--- src/rtl/aes_vector_sequencer.sv ---
// Replays stored plaintext/key pairs to an AES core at a fixed cadence and
// fires a scope trigger for every vector the core accepts.
//
// state    | meaning
// ---------+-------------------------------------------------------------
// ST_IDLE  | no run active; vector memory writable; start accepted here
// ST_WAIT  | counting PERIOD cycles before presenting the next vector
// ST_ISSUE | vector presented with vec_valid high, waiting for vec_ready
module aes_vector_sequencer #(
   parameter int DATA_W   = 128,
   parameter int KEY_W    = 128,
   parameter int DEPTH    = 8,
   parameter int PERIOD   = 400,
   parameter int TRIG_LEN = 4,
   localparam int IDX_W   = $clog2(DEPTH)
) (
   input  logic              clk,
   input  logic              reset,
   input  logic              start,
   input  logic              stop,
   input  logic              loop_mode,
   input  logic [IDX_W:0]    num_vec,
   input  logic              wr_en,
   input  logic [IDX_W-1:0]  wr_addr,
   input  logic [DATA_W-1:0] wr_data,
   input  logic [KEY_W-1:0]  wr_key,
   output logic [DATA_W-1:0] data_out,
   output logic [KEY_W-1:0]  key_out,
   output logic              vec_valid,
   input  logic              vec_ready,
   output logic              trig,
   output logic              busy,
   output logic              done,
   output logic [31:0]       issued_cnt
);

   localparam int NV_W  = IDX_W + 1;
   localparam int CNT_W = (PERIOD > 1) ? $clog2(PERIOD) : 1;
   localparam int TL_W  = $clog2(TRIG_LEN + 1);

   typedef enum logic [1:0] {
      ST_IDLE  = 2'd0,
      ST_WAIT  = 2'd1,
      ST_ISSUE = 2'd2
   } state_t;

   state_t                    state_q, state_d;
   logic [DATA_W+KEY_W-1:0]   mem [DEPTH];
   logic [NV_W-1:0]           num_vec_q;
   logic                      loop_q;
   logic [IDX_W-1:0]          idx_q;
   logic [CNT_W-1:0]          cnt_q;
   logic [TL_W-1:0]           trig_cnt;
   logic                      start_ok;
   logic                      last_vec;
   logic                      accept;
   logic                      load_vec;
   logic                      hs;
   logic                      finish;

   assign start_ok = start && (num_vec != '0) && (num_vec <= NV_W'(DEPTH));
   assign last_vec = ({1'b0, idx_q} == (num_vec_q - NV_W'(1)));
   assign busy     = (state_q != ST_IDLE);

   always_ff @(posedge clk or negedge reset) begin
      if (!reset) begin
         state_q <= ST_IDLE;
      end else begin
         state_q <= state_d;
      end
   end

   always_comb begin
      state_d  = state_q;
      accept   = 1'b0;
      load_vec = 1'b0;
      hs       = 1'b0;
      finish   = 1'b0;
      case (state_q)
         ST_IDLE: begin
            if (start_ok) begin
               accept  = 1'b1;
               state_d = ST_WAIT;
            end
         end
         ST_WAIT: begin
            if (stop) begin
               state_d = ST_IDLE;
            end else if (cnt_q == CNT_W'(PERIOD - 1)) begin
               load_vec = 1'b1;
               state_d  = ST_ISSUE;
            end
         end
         ST_ISSUE: begin
            // stop takes priority over a handshake in the same cycle
            if (stop) begin
               state_d = ST_IDLE;
            end else if (vec_valid && vec_ready) begin
               hs = 1'b1;
               if (last_vec && !loop_q) begin
                  finish  = 1'b1;
                  state_d = ST_IDLE;
               end else begin
                  state_d = ST_WAIT;
               end
            end
         end
         default: state_d = ST_IDLE;
      endcase
   end

   // Vector memory has no reset so its contents survive an aborted run.
   always_ff @(posedge clk) begin
      if (wr_en && (state_q == ST_IDLE)) begin
         mem[wr_addr] <= {wr_data, wr_key};
      end
   end

   always_ff @(posedge clk or negedge reset) begin
      if (!reset) begin
         num_vec_q  <= '0;
         loop_q     <= 1'b0;
         idx_q      <= '0;
         cnt_q      <= '0;
         data_out   <= '0;
         key_out    <= '0;
         vec_valid  <= 1'b0;
         issued_cnt <= '0;
         done       <= 1'b0;
         trig       <= 1'b0;
         trig_cnt   <= '0;
      end else begin
         done <= finish;
         if (accept) begin
            num_vec_q <= num_vec;
            loop_q    <= loop_mode;
            idx_q     <= '0;
            cnt_q     <= '0;
         end
         if ((state_q == ST_WAIT) && !stop) begin
            cnt_q <= load_vec ? '0 : cnt_q + CNT_W'(1);
         end
         if (load_vec) begin
            {data_out, key_out} <= mem[idx_q];
            vec_valid           <= 1'b1;
         end
         if (hs) begin
            vec_valid  <= 1'b0;
            issued_cnt <= issued_cnt + 32'd1;
            idx_q      <= last_vec ? '0 : idx_q + IDX_W'(1);
         end
         if (stop && (state_q != ST_IDLE)) begin
            vec_valid <= 1'b0;
         end
         // Trigger runs on its own so a pulse always completes its full width.
         if (hs) begin
            trig     <= 1'b1;
            trig_cnt <= TL_W'(TRIG_LEN - 1);
         end else if (trig_cnt != '0) begin
            trig_cnt <= trig_cnt - TL_W'(1);
         end else begin
            trig <= 1'b0;
         end
      end
   end

endmodule

--- config.mk ---
export PLATFORM = ihp-sg13g2
export DESIGN_NAME = aes_vector_sequencer
export DESIGN_NICKNAME = d
export VERILOG_FILES = /design/src/rtl/aes_vector_sequencer.sv
export SDC_FILE = /design/constraint.sdc
export NUM_CORES = 2
export LEC_CHECK = 0
export BUFFER_PORTS_ARGS = -buffer_cell sg13g2_buf_4
export CAP_MARGIN = 20
export CORE_UTILIZATION = 45
export CTS_CLUSTER_SIZE = 5
export DETAILED_ROUTE_END_ITERATION = 10
export PLACE_DENSITY = 0.71
export RECOVER_POWER = 100
export SYNTH_ARGS = -nofsm -noshare
export SYNTH_HDL_FRONTEND = slang
export SYNTH_SLANG_ARGS = --single-unit
--- constraint.sdc ---
create_clock -name clk -period 1.85 [get_ports clk]
set_clock_uncertainty 0.1 [all_clocks]
set_input_delay 0.37 -clock clk [delete_from_list [all_inputs] [get_ports clk]]
set_output_delay 0.37 -clock clk [all_outputs]
set_load 0.02 [all_outputs]
==> reports/results.tsv <==
metric	value	unit
Tcrit/Tclk final	0.9930	
Setup crit end kind	async pin	
critical path class	input pin to async pin	
clock sink count	2361	
Layout area overhead	31.45	%
Iteration-0 DRC Markers	2684	
Final setup viols	0	
routed length per placed instance	35.50	µm
top_reg_cell synth	dfrbpq_1	
Slew Viols, Final	0	
initial core utilization	0.4522	
DR WL Metal3	167200	µm
CP most frequent cell	buf_1	
vias in the first global route	71230	
P_leak	13490	nW
Netlist cell types	37	
RSZ-0062 raised after global routing	yes	
sequential area share after synthesis	0.5965	
warning count from the yosys run	1	
fmax	544.3	MHz
CP Cell Sequence	buf_1, buf_1, buf_1	
hold path cells	1	
global-route wire length before repair	568100	µm
crit path launch	reset	
worst r2r path cells	11	
clock root buffer master	buf_16	
via count	63100	
cell with the most instances after synthesis	dfrbpq_1	
Mean Syn Cell Area	27.95	µm²
detailed placement HPWL	277500	µm
Worst VDD drop	17.10	mV
final hold slack	0.1909	ns
failing checks	max-capacitance violations, max-fanout violations	
CTS tree	done	
WL final	379400	µm
H-tree depth	7	
Longest Clk Path Bufs	4	
Row Count	173	
delay-heaviest family, CP	buffers and inverters	
TritonCTS Buffers	618	
status	complete, but fails checks	
hold wc startpoint	issued_cnt[2]	
Crit path required time	2.05	ns
initial antenna violation count	2	
Mapped Area	0.1939	mm²
IO Port Bufs	561	
Metal4 wire len	3114	µm
Yosys reg bits	2361	
Worst setup SP type	input pin	
max-cap violations	1	
Routed Metal2 length	209000	µm
Die W	691.4	µm
Hold Path Class	register to register	
Core Region	0.4288	mm²
relative max-transition margin	0.4656	
number of iterations in the first detailed-routing pass	7	
tap cells	0	
PwrDens	696.0	mW/mm²
reg-to-reg slack, setup	0.13	ns
CP max stage delay	0.94	ns
clock slew at reported path FFs	0.02	ns
max-fanout violation count	2	
die height	691.4	µm
post-route ant nets	0	
global-route total usage across every layer	0.09963	
critical path arrival	2.04	ns
largest net degree at the start of global routing	17	
Die Footprint	0.4781	mm²
min Tclk post-route	1.837	ns
area share of the largest cell type after synthesis	0.5965	
final core utilization	0.5944	
GRT Residual Overflow	0	
commonest cells in the netlist	dfrbpq_1 (2361), mux2_1 (2053), mux4_1 (512)	
final instance area	0.2549	mm²
io pins	562	
drt drc	0	
crit-path max FO	9	
cell depth of the worst setup path	3	
final hold violation count	0	
CP bufs+invs	3	
share of cells above drive strength 1	0.1740	
GPL Wtd Cong	0.5136	
r2r startpoint	cnt_q[1]	
Mapped Cells	6938	
area leader, netlist	dfrbpq_1	
Layout Nets	10920	
Area after DPL	0.2208	mm²
Worst Tran Pin Value	1.340	ns
CP max-delay cell	buf_1	
worst skew pair latency	0.49	ns
drt via density	5.904	
top cells by area, synth	dfrbpq_1 (60%), mux2_1 (19%), mux4_1 (10%), a21oi_1 (2.3%), buf_8 (1.7%)	
## cells in the final DEF, fill, tap and decap left out
master,Yosys,final
a21o_1,1,1
a21oi_1,501,501
a21oi_2,20,20
a221oi_1,1,1
a22oi_1,1,1
and2_1,12,12
and3_1,3,3
and4_1,9,9
antennanp,0,1
buf_1,365,415
buf_16,33,710
buf_2,119,204
buf_4,136,665
buf_8,136,231
dfrbpq_1,2361,2361
dlygate4sd2_1,0,1
dlygate4sd3_1,0,264
inv_1,11,12
inv_2,1,1
mux2_1,2053,2053
mux4_1,512,512
nand2_1,20,20
nand2_2,1,1
nand2b_1,3,3
nand3_1,14,14
nand3b_1,4,4
nand4_1,16,16
nor2_1,249,249
nor2_2,21,21
nor2b_1,260,260
nor2b_2,2,2
nor3_1,15,13
nor3_2,1,3
nor4_1,5,4
nor4_2,1,2
o21ai_1,12,12
or3_1,1,1
tiehi,1,2048
xnor2_1,29,29
xor2_1,8,8
## what timing repair did
item | 4_1_cts | 5_1_grt
setup buffers | 1 | 3
endpoints found under the setup margin | 179 | 77
resized for setup | 9 | 9
hold buffers | 264 | 0
endpoints found under the hold margin | 2061 | 0
pin swaps | 0 | 1
## state kept, by name, indices dropped and copies added (netlist names)
register and flops:
done 1, mem 2048, trig 1, cnt_q 9, idx_q 3, data_out 128
key_out 128, vec_valid 1, loop_q 1, state_q 2, issued_cnt 32, trig_cnt 3
num_vec_q 4
## cell families (layout without fill, tap and decap cells)
group                  after synthesis  after routing  share of synthesized area
AO/OA/AOI/OAI                      536            536                    0.02570
XOR/XNOR                            37             37                   0.002770
buffers and inverters              801           2503                    0.05402
flip-flops                        2361           2361                     0.5965
multiplexers                      2565           2565                     0.2927
other                                1           2049                 0.00003743
AND/OR/NAND/NOR                    637            637                    0.02823
## report_power, final
part           total, mW  switching, mW  internal (mW)
clock network       71.3           19.8           51.5
logic               15.7           5.31           10.4
registers           90.4           4.69           85.7
## metrics by stage
| step | setup WS [ns] | total power, mW | instances | TNS, ns |
|---|---|---|---|---|
| finish | 0.01293 | 177.4 | 10690 | 0 |
| global route | -0.0003996 | 182.1 | 10690 | -0.0006158 |
| CTS | 0.01177 | 177.7 | 10680 | 0 |
| detailed placement | -0.3739 | 105.8 | 9760 | -50.80 |
| global placement | -0.2110 | 105.0 | 9751 | -41.47 |
| floorplan | 0.3409 | 100.6 | 8985 | 0 |
## final cells by class
class,count,area [µm²]
fill,19170,173900
sequential,2361,115700
multi-input combinational,3775,67780
clock buffer,658,29830
timing repair buffer,1832,26670
tie,2048,14860
inverter,12,67.13
clock inverter,1,5.443
antenna,1,5.443
## per-layer routing
| layer | GRT usage | part of all wire | vias up |
|---|---|---|---|
| Metal1 | - | - | 33020 |
| Metal2 | 0.2430 | 0.55 | 29600 |
| Metal3 | 0.1618 | 0.44 | 472 |
| Metal5 | 0 | 0.00014 | - |
| Metal4 | 0.0003816 | 0.0082 | 8 |
## worst paths after layout
| check | end |
|---|---|
| worst max-delay path | data_out[20] |
| worst min-delay path | issued_cnt[2] |
| worst max register to register | data_out[28] |
| worst min register to register | issued_cnt[2] |
| max in group clk | cnt_q[3] |
| min in group asynchronous | key_out[97] |
Power figures use the tool's default switching activity.
